File: config.mk
export PLATFORM = ihp-sg13g2
export DESIGN_NAME = run_detect_fsm_flat
export DESIGN_NICKNAME = d
export VERILOG_FILES = /design/src/rtl/run_detect_pkg.sv /design/src/rtl/run_detect_fsm_if.sv /design/src/rtl/sat_counter.sv /design/src/rtl/run_detect_fsm.sv /design/src/flat_wrapper.sv
export SDC_FILE = /design/constraint.sdc
export NUM_CORES = 1
export LEC_CHECK = 0
export BUFFER_PORTS_ARGS = -buffer_cell sg13g2_buf_2
export CORE_AREA = 20 20 83 86
export DETAILED_ROUTE_END_ITERATION = 12
export DIE_AREA = 0 0 103 106
export SETUP_SLACK_MARGIN = 0.05
export SLEW_MARGIN = 30
export SYNTH_ARGS = -nofsm -noshare
export SYNTH_HDL_FRONTEND = slang
export SYNTH_HIERARCHICAL = 1
export SYNTH_SLANG_ARGS = --single-unit
File: constraint.sdc
create_clock -name clk -period 2.05 [get_ports clk]
set_input_delay 0.205 -clock clk [delete_from_list [all_inputs] [get_ports clk]]
set_output_delay 0.205 -clock clk [all_outputs]
set_load 0.01 [all_outputs]
File: src/rtl/run_detect_pkg.sv
// Shared types and constants for the run-length detector.
package run_detect_pkg;

  typedef enum logic [1:0] {
    ST_IDLE = 2'd0,
    ST_RUN  = 2'd1,
    ST_HIT  = 2'd2
  } run_state_t;

  localparam logic MODE_NOVL = 1'b0;
  localparam logic MODE_OVL  = 1'b1;

  // Counter width able to hold 0..run_len
  function automatic int cnt_width(input int run_len);
    return $clog2(run_len + 1);
  endfunction

endpackage

File: src/rtl/run_detect_fsm_if.sv
// Data/control bundle of the run detector; hit_count exists only with RUN_DETECT_STATS_EN.
interface run_detect_fsm_if #(
  parameter int LEN_W = 8
`ifdef RUN_DETECT_STATS_EN
  , parameter int STAT_W = 16
`endif
) ();

  logic             clear;
  logic             mode_ovl;
  logic             in_valid;
  logic             in;
  logic             out;
  logic [LEN_W-1:0] run_len;
`ifdef RUN_DETECT_STATS_EN
  logic [STAT_W-1:0] hit_count;
`endif

`ifdef RUN_DETECT_STATS_EN
  modport master (
    output clear, mode_ovl, in_valid, in,
    input  out, run_len, hit_count
  );

  modport slave (
    input  clear, mode_ovl, in_valid, in,
    output out, run_len, hit_count
  );
`else
  modport master (
    output clear, mode_ovl, in_valid, in,
    input  out, run_len
  );

  modport slave (
    input  clear, mode_ovl, in_valid, in,
    output out, run_len
  );
`endif

endinterface

File: src/rtl/sat_counter.sv
// Registered up-counter with synchronous clear; saturates at all-ones or wraps.
module sat_counter #(
  parameter int WIDTH    = 8,
  parameter bit SATURATE = 1'b1
) (
  input  logic             clk,
  input  logic             rst,
  input  logic             i_clr,
  input  logic             i_inc,
  output logic [WIDTH-1:0] o_q
);

  logic [WIDTH-1:0] r_q;
  logic             w_at_max;
  logic             w_step;

  assign w_at_max = &r_q;
  assign w_step   = i_inc && !(SATURATE && w_at_max);

  always_ff @(posedge clk) begin
    if (rst) begin
      r_q <= '0;
    end else if (i_clr) begin
      r_q <= '0;
    end else if (w_step) begin
      r_q <= r_q + WIDTH'(1);
    end
  end

  assign o_q = r_q;

endmodule

File: src/rtl/run_detect_fsm.sv
// Mealy detector for runs of RUN_LEN accepted ones, overlap/non-overlap modes.
// Optional hit statistics counter enabled by macro RUN_DETECT_STATS_EN.
//   state   | meaning
//   ST_IDLE | no ones pending, count 0
//   ST_RUN  | 0 < count < RUN_LEN
//   ST_HIT  | previous accepted bit produced a hit
module run_detect_fsm
  import run_detect_pkg::*;
#(
  parameter int RUN_LEN = 2,
  parameter int LEN_W   = 8
`ifdef RUN_DETECT_STATS_EN
  , parameter int STAT_W = 16
`endif
) (
  input  logic           clk,
  input  logic           rst,
  run_detect_fsm_if.slave bus
);

  localparam int             CW      = cnt_width(RUN_LEN);
  localparam logic [CW-1:0]  CNT_MAX = CW'(RUN_LEN - 1);

  run_state_t    r_state;
  run_state_t    w_state_nxt;
  logic [CW-1:0] r_cnt_q;
  logic [CW-1:0] w_cnt_nxt;
  logic          w_accept;
  logic          w_hit;
  logic          w_out;
  logic          w_len_clr;
  logic          w_len_inc;
  logic [LEN_W-1:0] w_run_len;

  assign w_accept = bus.in_valid && !bus.clear;

  always_ff @(posedge clk) begin
    if (rst) begin
      r_state <= ST_IDLE;
      r_cnt_q <= '0;
    end else begin
      r_state <= w_state_nxt;
      r_cnt_q <= w_cnt_nxt;
    end
  end

  always_comb begin
    w_state_nxt = r_state;
    w_cnt_nxt   = r_cnt_q;
    w_hit       = w_accept && bus.in &&
                  ((r_cnt_q == CNT_MAX) ||
                   (r_state == ST_HIT && bus.mode_ovl == MODE_OVL));

    if (bus.clear) begin
      w_state_nxt = ST_IDLE;
      w_cnt_nxt   = '0;
    end else if (w_accept) begin
      if (!bus.in) begin
        w_state_nxt = ST_IDLE;
        w_cnt_nxt   = '0;
      end else if (w_hit) begin
        // Overlap parks the count at the threshold so every further one hits.
        w_state_nxt = ST_HIT;
        w_cnt_nxt   = (bus.mode_ovl == MODE_OVL) ? CNT_MAX : '0;
      end else begin
        w_state_nxt = ST_RUN;
        w_cnt_nxt   = r_cnt_q + CW'(1);
      end
    end
  end

  assign w_out   = w_hit && !rst;
  assign bus.out = w_out;

  assign w_len_clr = bus.clear || (w_accept && !bus.in);
  assign w_len_inc = w_accept && bus.in;

  sat_counter #(
    .WIDTH    (LEN_W),
    .SATURATE (1'b1)
  ) u_run_len (
    .clk   (clk),
    .rst   (rst),
    .i_clr (w_len_clr),
    .i_inc (w_len_inc),
    .o_q   (w_run_len)
  );

  assign bus.run_len = w_run_len;

`ifdef RUN_DETECT_STATS_EN
  logic [STAT_W-1:0] w_hit_count;

  // Statistics survive clear; only rst zeroes them.
  sat_counter #(
    .WIDTH    (STAT_W),
    .SATURATE (1'b0)
  ) u_hit_count (
    .clk   (clk),
    .rst   (rst),
    .i_clr (1'b0),
    .i_inc (w_out),
    .o_q   (w_hit_count)
  );

  assign bus.hit_count = w_hit_count;
`endif

endmodule

File: src/flat_wrapper.sv
// flat-port wrapper written by rule: the top's interface ports become plain ports
module run_detect_fsm_flat import run_detect_pkg::*;
#(
  parameter int RUN_LEN = 2,
  parameter int LEN_W   = 8

)
  (clk, rst, bus_clear, bus_mode_ovl, bus_in_valid, bus_in, bus_out, bus_run_len);
  run_detect_fsm_if #(.LEN_W(LEN_W)) bus_i ();
  input  logic clk;
  input  logic rst;
  input wire logic [$bits(bus_i.clear)-1:0] bus_clear;
  input wire logic [$bits(bus_i.mode_ovl)-1:0] bus_mode_ovl;
  input wire logic [$bits(bus_i.in_valid)-1:0] bus_in_valid;
  input wire logic [$bits(bus_i.in)-1:0] bus_in;
  output wire logic [$bits(bus_i.out)-1:0] bus_out;
  output wire logic [$bits(bus_i.run_len)-1:0] bus_run_len;
  assign bus_i.clear = bus_clear;
  assign bus_i.mode_ovl = bus_mode_ovl;
  assign bus_i.in_valid = bus_in_valid;
  assign bus_i.in = bus_in;
  assign bus_out = bus_i.out;
  assign bus_run_len = bus_i.run_len;
  run_detect_fsm #(.RUN_LEN(RUN_LEN), .LEN_W(LEN_W)) u_core (.clk(clk), .rst(rst), .bus(bus_i));
endmodule
# ---- Word-level counts from Yosys, hierarchy flattened
# Index checks and enable logic that the tools add are counted.
dict set report classes {
  reduce_logical 16
  n_addsub 2
  mux 5
  n_eq_ne 2
}
# operator count
set ops {}
lappend ops {{8-bit by 1-bit adder with 8-bit output, second input constant} 1}
lappend ops {{2-bit two-way mux} 4}
lappend ops {{8-bit AND reduction} 1}
lappend ops {{1-bit logical AND} 7}
lappend ops {{1-bit logical NOT} 4}
lappend ops {{2-bit OR reduction} 2}
lappend ops {{2-bit by 1-bit adder with 2-bit output, second input constant} 1}
lappend ops {{2-bit by 1-bit equality test with 1-bit output, second input constant} 1}
lappend ops {{2-bit equality test, second input constant} 1}
lappend ops {{1-bit logical OR} 2}
lappend ops {{1-bit two-way mux} 1}
dict set report totals {
  input_bits 6
  out_inout_bits 9
  elab_cells 28
  ff_bits 12
}

# ---- Longest topological paths before layout
# Gate-level depths: netlist of the first run.
dict set report logic_depth {
  word_depth 6
  ltp_mapped 6
  depth_no_buf 5
}

# ---- By module
# Netlist of the first run, hierarchy kept.
# mod cells_each seq_area_each_um2 n_inst area_per_inst_um2
set by_module_without_submodules {}
lappend by_module_without_submodules {sat_counter 46 391.9 1 760.2}
lappend by_module_without_submodules {run_detect_fsm 30 196.0 1 459.0}

# ---- Worst setup path before layout of the first run
# Ideal clock, no wire load.
dict set report synth_timing {
  path_type {input to register}
  startpoint {input bus_in_valid}
  endpoint {register u_core.u_run_len.r_q[6], in the netlist u_core/u_run_len/o_q[6]}
  slack_ns 1.002
  required_ns 1.932
  setup_ns 0.118
  stages 6
  n_path_buf 1
  arrival_time_ns 0.930
  cell_sequence {nor2b_1 -> and2_1 -> and4_1 -> buf_2 -> nand3_1 -> mux2_1}
}
dict set report synth_via {
  word_cells_on_any_way 6
  classes_between {reduce/logical: 6}
}
# element line
set synth_lines {}
lappend synth_lines {{from (decl)} flat_wrapper.sv:14} ;# input wire logic [$bits(bus_i.in_valid)-1:0] bus_in_valid;
lappend synth_lines {{1-bit logical AND} run_detect_fsm.sv:35} ;# assign w_accept = bus.in_valid && !bus.clear;
lappend synth_lines {{1-bit logical AND} run_detect_fsm.sv:76} ;# assign w_len_inc = w_accept && bus.in;
lappend synth_lines {{net u_core.w_len_inc} run_detect_fsm.sv:32} ;# logic w_len_inc;
lappend synth_lines {{1-bit logical AND} sat_counter.sv:18} ;# assign w_step = i_inc && !(SATURATE && w_at_max);
lappend synth_lines {{to (signal assigned)} sat_counter.sv:26} ;# r_q <= r_q + WIDTH'(1);
lappend synth_lines {{to (decl)} sat_counter.sv:13} ;# logic [WIDTH-1:0] r_q;
# The timed path passes the listed nets, and every way through them passes these cells.
# A chain may end at the register's enable or synchronous reset.

# ---- Final worst setup path of the first run
# Ends and elaborated chain as after synthesis.

==> run summary, run 1 <==
STATUS
--------------------------------------------------------------------------------------
Outcome ................................................................. complete, no violations

PWR
--------------------------------------------------------------------------------------
Max IR drop VDD .........................................................      1190 uV
Power per Cell Area ..................................................... 287.6 nW/um2
Reported leakage power ..................................................     149.5 nW
Post-route total power ..................................................     411.1 uW

SYNTHESIS
--------------------------------------------------------------------------------------
Register area share after synthesis .....................................       0.4821
XOR/XNOR Fraction of Synth Area .........................................            0
Number of distinct standard cells referenced by the synthesized netlist .           22
Synth top area cells .................................................... sg13g2_dfrbpq_1 48%, sg13g2_a21oi_1 11%, sg13g2_nand3b_1 4.2%
Most used flip-flop cell after synthesis ................................ sg13g2_dfrbpq_1
Share of the synthesized area in the top cell type ......................       0.4821
Dominant combinational cell family by area after synthesis .............. simple AND/OR/NAND/NOR gates
Number of synthesized register bits .....................................           12
Syn Area/Cell ...........................................................    16.04 um2
Cell area after synthesis ...............................................     1219 um2
Cells after Synth .......................................................           76
Count of warnings emitted by yosys ......................................            5
Share of the synthesized area in compound gates (AO/OA/AOI/OAI) .........       0.1548
Area fraction in and, or, nand and nor cells after synthesis ............       0.3036
Biggest area consumer among synthesized cells ........................... sg13g2_dfrbpq_1
Multiplexer share of the synthesized area ...............................      0.01488

GRT
--------------------------------------------------------------------------------------
Initial antenna violation count .........................................            0
Leftover overflow at the end of global routing ..........................            0
Vias in the first global route ..........................................          596
Total global routing track utilization ..................................      0.02890
Wire length of the first global-routing pass ............................      3499 um
Maximum number of pins on one net before global-route repair ............            9

TIMING
--------------------------------------------------------------------------------------
Final setup violation count .............................................            0
Max-slew headroom .......................................................       0.9249
Final TNS setup .........................................................         0 ns
Setup Skew ..............................................................  0.006558 ns
Max-fanout violation count ..............................................            0
Period minus WS final ...................................................    0.9934 ns
Final hold violation count ..............................................            0
Final max-slew violation count ..........................................            0
Slew @ Worst Pin ........................................................    0.1882 ns
Maximum clock rate ......................................................     1007 MHz
Final critical-path share of the clock period ...........................       0.4846
RSZ-0062 raised after global routing ....................................        false

FLOORPLAN
--------------------------------------------------------------------------------------
Starting density of the core ............................................       0.3231
Full die area ...........................................................    10920 um2
# rows ..................................................................           16
Y dimension of the die ..................................................       106 um
# Taps ..................................................................            0
DIE WIDTH ...............................................................       103 um
I/O pin cnt .............................................................           15
Placeable Area ..........................................................     3774 um2

ROUTING
--------------------------------------------------------------------------------------
Metal3 wire length ......................................................       818 um
Metal2 WL ...............................................................      1173 um
Average wire per standard cell ..........................................     19.87 um
Via density per instance ................................................        5.706
TritonRoute pass-1 iters ................................................            4
Count of unresolved DRC violations after routing ........................            0
Count of vias placed by the detailed router .............................          582
Metal4 wire length ......................................................        35 um
Total routed wirelength .................................................      2027 um
Antenna Violating Nets Remaining ........................................            0
Initial DRC count .......................................................           30

FINAL LAYOUT
--------------------------------------------------------------------------------------
Number of inserted filler cells in the final layout .....................          254
Area taken by multi-input logic gates ...................................    577.0 um2
Fraction of final layout cells with drive strength greater than 1 .......       0.1765
Register area ...........................................................    587.9 um2
Most frequent standard cell in the layout excluding fill and tap cells .. sg13g2_buf_2
# nets final ............................................................          110
Antenna cell count ......................................................            0
Top library cells by usage in the layout, fill and taps aside ........... 17 x sg13g2_buf_2, 15 x sg13g2_a21oi_1, 12 x sg13g2_dfrbpq_1, 12 x sg13g2_tiehi, 5 x sg13g2_and2_1
Area Overhead vs Synth ..................................................       17.26%

CLOCK NETWORK
--------------------------------------------------------------------------------------
Clock Path Buffers ......................................................            2
Clk Latency, worst-skew pair ............................................      0.17 ns
CTS tree ................................................................         done
Clk sinks ...............................................................           12
Total of cells resized after clock tree synthesis .......................            0
Clock root buffer ....................................................... sg13g2_buf_2
Reg clk slew, reported paths ............................................      0.07 ns
Post-CTS Setup Bufs .....................................................            0
Htree depth .............................................................            1
# hold bufs at CTS ......................................................            0
TritonCTS buffer count ..................................................            3

SETUP PATH
--------------------------------------------------------------------------------------
Endpoint type of the worst setup path ...................................     register
Largest driver fanout on the critical path ..............................            6
Kind of critical path ................................................... input pin to register
Data arrival, critical path .............................................      1.05 ns
CP Data Required Time ...................................................      2.11 ns
Critical Path Source Type ...............................................    input pin

PLACE
--------------------------------------------------------------------------------------
Quantity of I/O buffers inserted on ports ...............................           14
HPWL after DPL ..........................................................      1609 um
Final Wtd Congestion ....................................................       0.4774

FLOW RUN
--------------------------------------------------------------------------------------
Number of max-cap violations ............................................            0

MIN PATH
--------------------------------------------------------------------------------------
Hold Path Class ......................................................... input pin to register

metrics by stage:
step,instance area (um2),util,cells,setup WS [ns],hold WS (ns)
after floorplan,1292,-,86,1.002,0.2748
after global placement,1403,0.3716,99,0.8952,0.2930
after detailed placement,1403,0.3716,99,0.8810,0.3011
after CTS,1430,0.3788,102,1.062,0.2503
after global routing,1430,0.3788,102,1.002,0.2635
final,1430,0.3788,102,1.057,0.2505
report_power, final:
| group | total, mW | internal (mW) | switching, mW |
|---|---|---|---|
| combinational | 0.0196 | 0.00797 | 0.0116 |
| clock | 0.0751 | 0.0293 | 0.0457 |
| sequential | 0.316 | 0.316 | 0.000863 |
area by class of cell:
class                           count  area share
Multi-Input combinational cell     57      0.4036
Inverter                            3     0.01142
Timing Repair Buffer               15     0.09391
Sequential cell                    12      0.4112
Tie cell                           12     0.06091
Clock buffer                        3     0.01904
registers in the layout, summed over array words and instances (netlist names):
signal                count
u_core/r_state            2
u_core/u_run_len/o_q      8
u_core/r_cnt_q            2
routing by layer:
layer | share of wire | track usage
Metal5 | 0 | 0
Metal2 | 0.58 | 0.08276
Metal3 | 0.40 | 0.03950
Metal4 | 0.017 | 0
critical path: stages:
cell,delay (ns)
sg13g2_buf_2,0.06
sg13g2_nor2b_1,0.13
sg13g2_and2_1,0.15
sg13g2_and4_1,0.25
sg13g2_nand3_1,0.12
sg13g2_mux2_1,0.15
synth_stat cells (2+ instances only):
cell             instances
sg13g2_nor3_1            4
sg13g2_and4_1            3
sg13g2_nand3_1           2
sg13g2_inv_1             3
sg13g2_nand2b_1          4
sg13g2_nand3b_1          4
sg13g2_tiehi             2
sg13g2_a21o_1            2
sg13g2_and2_1            5
sg13g2_nand2_1           2
sg13g2_a21oi_1          15
sg13g2_o21ai_1           3
sg13g2_nand4_1           4
sg13g2_dfrbpq_1         12
sg13g2_nor2b_1           2
sg13g2_or2_1             3
path summary, 6_finish.rpt:
path	startpoint	to	cells past startpoint	slack, ns
worst max-delay path	bus_in_valid	u_core/u_run_len/o_q[6]	6	1.06
worst min-delay path	bus_in	u_core/r_cnt_q[1]	3	0.25
worst max register to register	u_core/u_run_len/o_q[1]	u_core/u_run_len/o_q[6]	3	1.17
worst min register to register	u_core/r_state[0]	u_core/r_state[0]	2	0.32
cell families (layout without fill, tap and decap cells):
kind of cell / count (synthesis) / after routing
buffers and inverters: 5 / 21
AO/OA/AOI/OAI: 20 / 20
flip-flops: 12 / 12
other: 2 / 12
AND/OR/NAND/NOR: 36 / 36
multiplexers: 1 / 1
No activity file was read; power rests on OpenSTA's default activity.
==> inputs of run 2 (changes only) <==
- clock period: 2.05 -> 1 ns (I/O delays scaled with it)
==> run summary, run 2 (synthesis gave the netlist of run 1 again) <==
STATUS
-------------------------------------------------------------------------------------
Outcome ................................................................ complete, no violations

CLOCK NETWORK
-------------------------------------------------------------------------------------
Clk sinks ..............................................................           12
# hold bufs at CTS .....................................................            0
TritonCTS buffer count .................................................            3
Clk Latency, worst-skew pair ...........................................      0.17 ns
Reg clk slew, reported paths ...........................................      0.07 ns
Clock Path Buffers .....................................................            2
Clock root buffer ...................................................... sg13g2_buf_2
CTS tree ...............................................................         done
Htree depth ............................................................            1

GRT
-------------------------------------------------------------------------------------
Total global routing track utilization .................................      0.03015
Metal2 usage in global routing .........................................      0.08690
Initial antenna violation count ........................................            0
Metal3 capacity usage during global routing ............................      0.04082
Most crowded layer after global routing ................................       Metal2
Maximum number of pins on one net before global-route repair ...........            9
Vias in the first global route .........................................          618
Leftover overflow at the end of global routing .........................            0
Wire length of the first global-routing pass ...........................      3693 um
Grt Metal4 use .........................................................            0

TIMING
-------------------------------------------------------------------------------------
Max-fanout violation count .............................................            0
Final max-slew violation count .........................................            0
Slew @ Worst Pin .......................................................    0.1749 ns
Max-slew headroom ......................................................       0.9303
Final critical-path share of the clock period ..........................       0.8769
Setup Skew ............................................................. 0.0003808 ns
Final setup violation count ............................................            0
RSZ-0062 raised after global routing ...................................        false
Period minus WS final ..................................................    0.8769 ns
Maximum clock rate .....................................................     1140 MHz
Post-route setup slack .................................................    0.1231 ns
Final hold violation count .............................................            0

ROUTING
-------------------------------------------------------------------------------------
Antenna Violating Nets Remaining .......................................            0
Via density per instance ...............................................        5.486
TritonRoute pass-1 iters ...............................................            3
Total routed wirelength ................................................      2113 um
Average wire per standard cell .........................................     20.12 um
Initial DRC count ......................................................           23
Count of vias placed by the detailed router ............................          576
Count of unresolved DRC violations after routing .......................            0

SETUP PATH
-------------------------------------------------------------------------------------
Kind of critical path .................................................. register to register
CP Data Required Time ..................................................      1.06 ns
Number of cells traversed by the worst register-to-register path .......            3
Endpoint type of the worst setup path ..................................     register
Terminus of the critical flop-to-flop path ............................. u_core/u_run_len/o_q[6]
Worst setup path startpoint ............................................ u_core/u_run_len/o_q[1]
Critical Path Source Type ..............................................     register
Data arrival, critical path ............................................      0.94 ns
Worst R2R Start ........................................................ u_core/u_run_len/o_q[1]
Endpoint of the worst setup timing path ................................ u_core/u_run_len/o_q[6]
Setup slack on the worst flop-to-flop path .............................      0.12 ns
Largest driver fanout on the critical path .............................            7

PLACE
-------------------------------------------------------------------------------------
Worst slack after detailed placement ................................... -0.004754 ns
Quantity of I/O buffers inserted on ports ..............................           14
HPWL after DPL .........................................................      1696 um
# placed instances .....................................................          102
Area after DPL .........................................................     1424 um2
Final Wtd Congestion ...................................................       0.4781

FLOORPLAN
-------------------------------------------------------------------------------------
# rows .................................................................           16
# Taps .................................................................            0
Starting density of the core ...........................................       0.3231
Placeable Area .........................................................     3774 um2
I/O pin cnt ............................................................           15
DIE WIDTH ..............................................................       103 um
Y dimension of the die .................................................       106 um
Full die area ..........................................................    10920 um2

PWR
-------------------------------------------------------------------------------------
Max IR drop VDD ........................................................      2594 uV
Reported leakage power .................................................     147.1 nW
Comb pwr share .........................................................        0.049
Net Sw Frac ............................................................       0.1444
Power per Cell Area .................................................... 582.5 nW/um2
NetSw ..................................................................     122.3 uW
Post-route total power .................................................     846.6 uW
Sequential share of power ..............................................        0.766
Fraction of power consumed by the clock network ........................        0.185
Internal Pwr Total .....................................................     724.2 uW

FINAL LAYOUT
-------------------------------------------------------------------------------------
Antenna cell count .....................................................            0
Most frequent standard cell in the layout excluding fill and tap cells . sg13g2_buf_2
Top library cells by usage in the layout, fill and taps aside .......... 17 x sg13g2_buf_2, 15 x sg13g2_a21oi_1, 12 x sg13g2_dfrbpq_1, 12 x sg13g2_tiehi, 5 x sg13g2_and2_1
Post-route insts no fill ...............................................          105
Cell area after layout .................................................     1453 um2
# nets final ...........................................................          113
Number of flip-flops in the largest register ...........................            8
Area Overhead vs Synth .................................................       19.20%
Fraction of final layout cells with drive strength greater than 1 ......       0.1810

FLOW RUN
-------------------------------------------------------------------------------------
Number of max-cap violations ...........................................            0

MIN PATH
-------------------------------------------------------------------------------------
Cell depth of the worst hold path ......................................            3
Hold Path Class ........................................................ input pin to register

[run 2: cell types whose count changed in the layout (fill, tap and decap cells not counted)]
cell | previous run | this run
sg13g2_and4_1 | 3 | 2
sg13g2_and4_2 | 0 | 1
sg13g2_buf_1 | 1 | 4
[run 2: power groups by stage]
stage | sequential [mW] | combinational [mW] | clock, mW
2_1_floorplan | 0.661 | 0.0226 | 0
3_3_place_gp | 0.662 | 0.0399 | 0
3_5_place_dp | 0.662 | 0.0405 | 0
4_1_cts | 0.647 | 0.0407 | 0.169
5_1_grt | 0.646 | 0.0467 | 0.184
6_report | 0.648 | 0.0412 | 0.157
[run 2: how the worst min path moves through the flow]
stage / startpoint / endpoint / slack [ns]
2_1_floorplan: bus_in_valid / u_core/r_cnt_q[1] / 0.17
3_3_place_gp: u_core/r_state[0] / u_core/r_state[0] / 0.29
3_5_place_dp: u_core/r_state[1] / u_core/r_state[1] / 0.30
4_1_cts: bus_in / u_core/r_state[0] / 0.14
5_1_grt: bus_in / u_core/r_state[0] / 0.15
6_report: bus_in / u_core/r_state[0] / 0.15
[run 2: timing repair]
item,CTS,global route
endpoints found under the setup margin,0,1
resized for setup,0,1
setup buffers,0,0
[run 2: per-layer routing]
metal | wire [um] | share of wire
Metal2 | 1301 | 0.62
Metal3 | 803 | 0.38
Metal4 | 9 | 0.0043
Metal5 | 0 | 0
[run 2: cell type report]
type	count	area, um2
fill	248	2321
sequential	12	587.9
multi-input combinational	57	578.8
timing repair buffer	18	156.0
tie	12	87.09
clock buffer	3	27.22
inverter	3	16.33
[run 2: critical path, cell delays in order (launching register included)]
cell and delay (ns):
sg13g2_dfrbpq_1 0.26, sg13g2_and4_2 0.25, sg13g2_nand3_1 0.11, sg13g2_mux2_1 0.15
[run 2: stage by stage]
stage	hold slack, ns	util	TNS [ns]
floorplan	0.1709	-	0
global placement	0.2933	0.3774	0
detailed placement	0.2975	0.3774	-0.004754
CTS	0.1408	0.3846	0
global route	0.1459	0.3851	0
finish	0.1514	0.3851	0
==> inputs of run 3 (changes only) <==
- CORE_AREA: 20 20 83 86 -> 35 35 98 101
- DIE_AREA: 0 0 103 106 -> 0 0 133 136
- PLACE_DENSITY: default -> 0.49
==> run summary, run 3 (synthesis gave the netlist of run 1 again) <==
ROUTING
-------------------------------------------------------------------------------------
Initial DRC count ......................................................           56
TritonRoute pass-1 iters ...............................................            4
Count of vias placed by the detailed router ............................          590
Count of unresolved DRC violations after routing .......................            0
Via density per instance ...............................................        5.566
Total routed wirelength ................................................      2482 um
Average wire per standard cell .........................................     23.42 um
Antenna Violating Nets Remaining .......................................            0

TIMING
-------------------------------------------------------------------------------------
Period minus WS final ..................................................    0.8821 ns
Max-fanout violation count .............................................            0
Final max-slew violation count .........................................            0
Final critical-path share of the clock period ..........................       0.8821
Final hold violation count .............................................            0
Max-slew headroom ......................................................       0.9217
Final setup violation count ............................................            0
Final TNS setup ........................................................         0 ns
Setup Skew .............................................................  0.001650 ns
Slew @ Worst Pin .......................................................    0.1962 ns
RSZ-0062 raised after global routing ...................................        false
Maximum clock rate .....................................................     1134 MHz

CLOCK NETWORK
-------------------------------------------------------------------------------------
Total of cells resized after clock tree synthesis ......................            0
CTS tree ...............................................................         done
# hold bufs at CTS .....................................................            0
Htree depth ............................................................            1
Post-CTS Setup Bufs ....................................................            0
Clock Path Buffers .....................................................            2
Clk sinks ..............................................................           12
Reg clk slew, reported paths ...........................................      0.07 ns
TritonCTS buffer count .................................................            3
Clock root buffer ...................................................... sg13g2_buf_2
Clk Latency, worst-skew pair ...........................................      0.17 ns

FLOORPLAN
-------------------------------------------------------------------------------------
Placeable Area .........................................................     3803 um2
DIE WIDTH ..............................................................       133 um
Y dimension of the die .................................................       136 um
Full die area ..........................................................    18090 um2
# Taps .................................................................            0
# rows .................................................................           16
I/O pin cnt ............................................................           15
Starting density of the core ...........................................       0.3206

GRT
-------------------------------------------------------------------------------------
Total global routing track utilization .................................      0.01926
Vias in the first global route .........................................          618
Leftover overflow at the end of global routing .........................            0
Initial antenna violation count ........................................            0
Maximum number of pins on one net before global-route repair ...........            9
Wire length of the first global-routing pass ...........................      3772 um

SETUP PATH
-------------------------------------------------------------------------------------
Setup slack on the worst flop-to-flop path .............................      0.12 ns
Endpoint type of the worst setup path ..................................     register
Worst R2R Start ........................................................ u_core/u_run_len/o_q[1]
Number of cells traversed by the worst register-to-register path .......            4
Largest driver fanout on the critical path .............................            7
CP Data Required Time ..................................................      1.03 ns
Endpoint of the worst setup timing path ................................ u_core/u_run_len/o_q[4]
Kind of critical path .................................................. register to register
Critical Path Source Type ..............................................     register
Data arrival, critical path ............................................      0.91 ns
Terminus of the critical flop-to-flop path ............................. u_core/u_run_len/o_q[4]
Worst setup path startpoint ............................................ u_core/u_run_len/o_q[1]

PLACE
-------------------------------------------------------------------------------------
Final Wtd Congestion ...................................................       0.4779
# placed instances .....................................................          103
Quantity of I/O buffers inserted on ports ..............................           14
HPWL after DPL .........................................................      2006 um

PWR
-------------------------------------------------------------------------------------
Power per Cell Area .................................................... 580.6 nW/um2
Max IR drop VDD ........................................................      2777 uV
Reported leakage power .................................................     147.7 nW

FINAL LAYOUT
-------------------------------------------------------------------------------------
Antenna cell count .....................................................            0
Area Overhead vs Synth .................................................       19.94%
Most frequent standard cell in the layout excluding fill and tap cells . sg13g2_buf_2
# nets final ...........................................................          114
Number of inserted filler cells in the final layout ....................          260
Post-route insts no fill ...............................................          106
Fraction of final layout cells with drive strength greater than 1 ......       0.1887
Top library cells by usage in the layout, fill and taps aside .......... 17 x sg13g2_buf_2, 15 x sg13g2_a21oi_1, 12 x sg13g2_tiehi
Number of flip-flops in the largest register ...........................            8

MIN PATH
-------------------------------------------------------------------------------------
Hold Path Class ........................................................ input pin to register

FLOW RUN
-------------------------------------------------------------------------------------
Number of max-cap violations ...........................................            0

STATUS
-------------------------------------------------------------------------------------
Outcome ................................................................ complete, no violations

run 3: through the flow:
stage | power, mW | setup WS [ns] | instance area, um2 | util | hold slack, ns
after floorplan | 0.6837 | 0.05687 | 1292 | - | 0.1709
after global placement | 0.7029 | 0.01755 | 1432 | 0.3764 | 0.2972
after detailed placement | 0.7025 | -0.03814 | 1432 | 0.3764 | 0.3028
after CTS | 0.8581 | 0.05051 | 1459 | 0.3836 | 0.1413
after global routing | 0.8778 | 0.05566 | 1462 | 0.3845 | 0.1434
final | 0.8491 | 0.1179 | 1462 | 0.3845 | 0.1466
run 3: where the power goes:
group / internal, mW / total, mW / switching (mW)
clock: 0.0602 / 0.159 / 0.0989
sequential: 0.647 / 0.648 / 0.00180
combinational: 0.0173 / 0.0415 / 0.0241
run 3: layout make-up:
class	instances	area (um2)	share of cell area
Clock buffer	3	27.22	0.01861
Timing Repair Buffer	19	163.3	0.1117
Sequential cell	12	589.7	0.4032
Multi-Input combinational cell	57	578.8	0.3958
Inverter	3	16.33	0.01117
Tie cell	12	87.09	0.05955
run 3: per-layer routing:
| metal | vias up | wire length [um] | track usage |
|---|---|---|---|
| Metal3 | 11 | 1133 | 0.03322 |
| Metal5 | - | 0 | 0 |
| Metal1 | 329 | - | - |
| Metal2 | 250 | 1316 | 0.04513 |
| Metal4 | 0 | 32 | 0 |
run 3: worst min-delay path by stage:
| stage | start | end | depth (start not counted) |
|---|---|---|---|
| after floorplan | bus_in_valid | u_core/r_cnt_q[1] | 1 |
| after global placement | u_core/r_state[0] | u_core/r_state[0] | 2 |
| after detailed placement | u_core/r_state[0] | u_core/r_state[0] | 2 |
| after CTS | bus_in | u_core/r_state[0] | 3 |
| after global routing | bus_in | u_core/r_cnt_q[1] | 3 |
| final | bus_in | u_core/r_cnt_q[1] | 3 |
run 3: worst max-delay path, stage by stage, from the launching register on:
cell and delay [ns]:
sg13g2_dfrbpq_2 0.24, sg13g2_and4_2 0.24, sg13g2_buf_1 0.09, sg13g2_a21oi_1 0.06, sg13g2_nor3_1 0.12
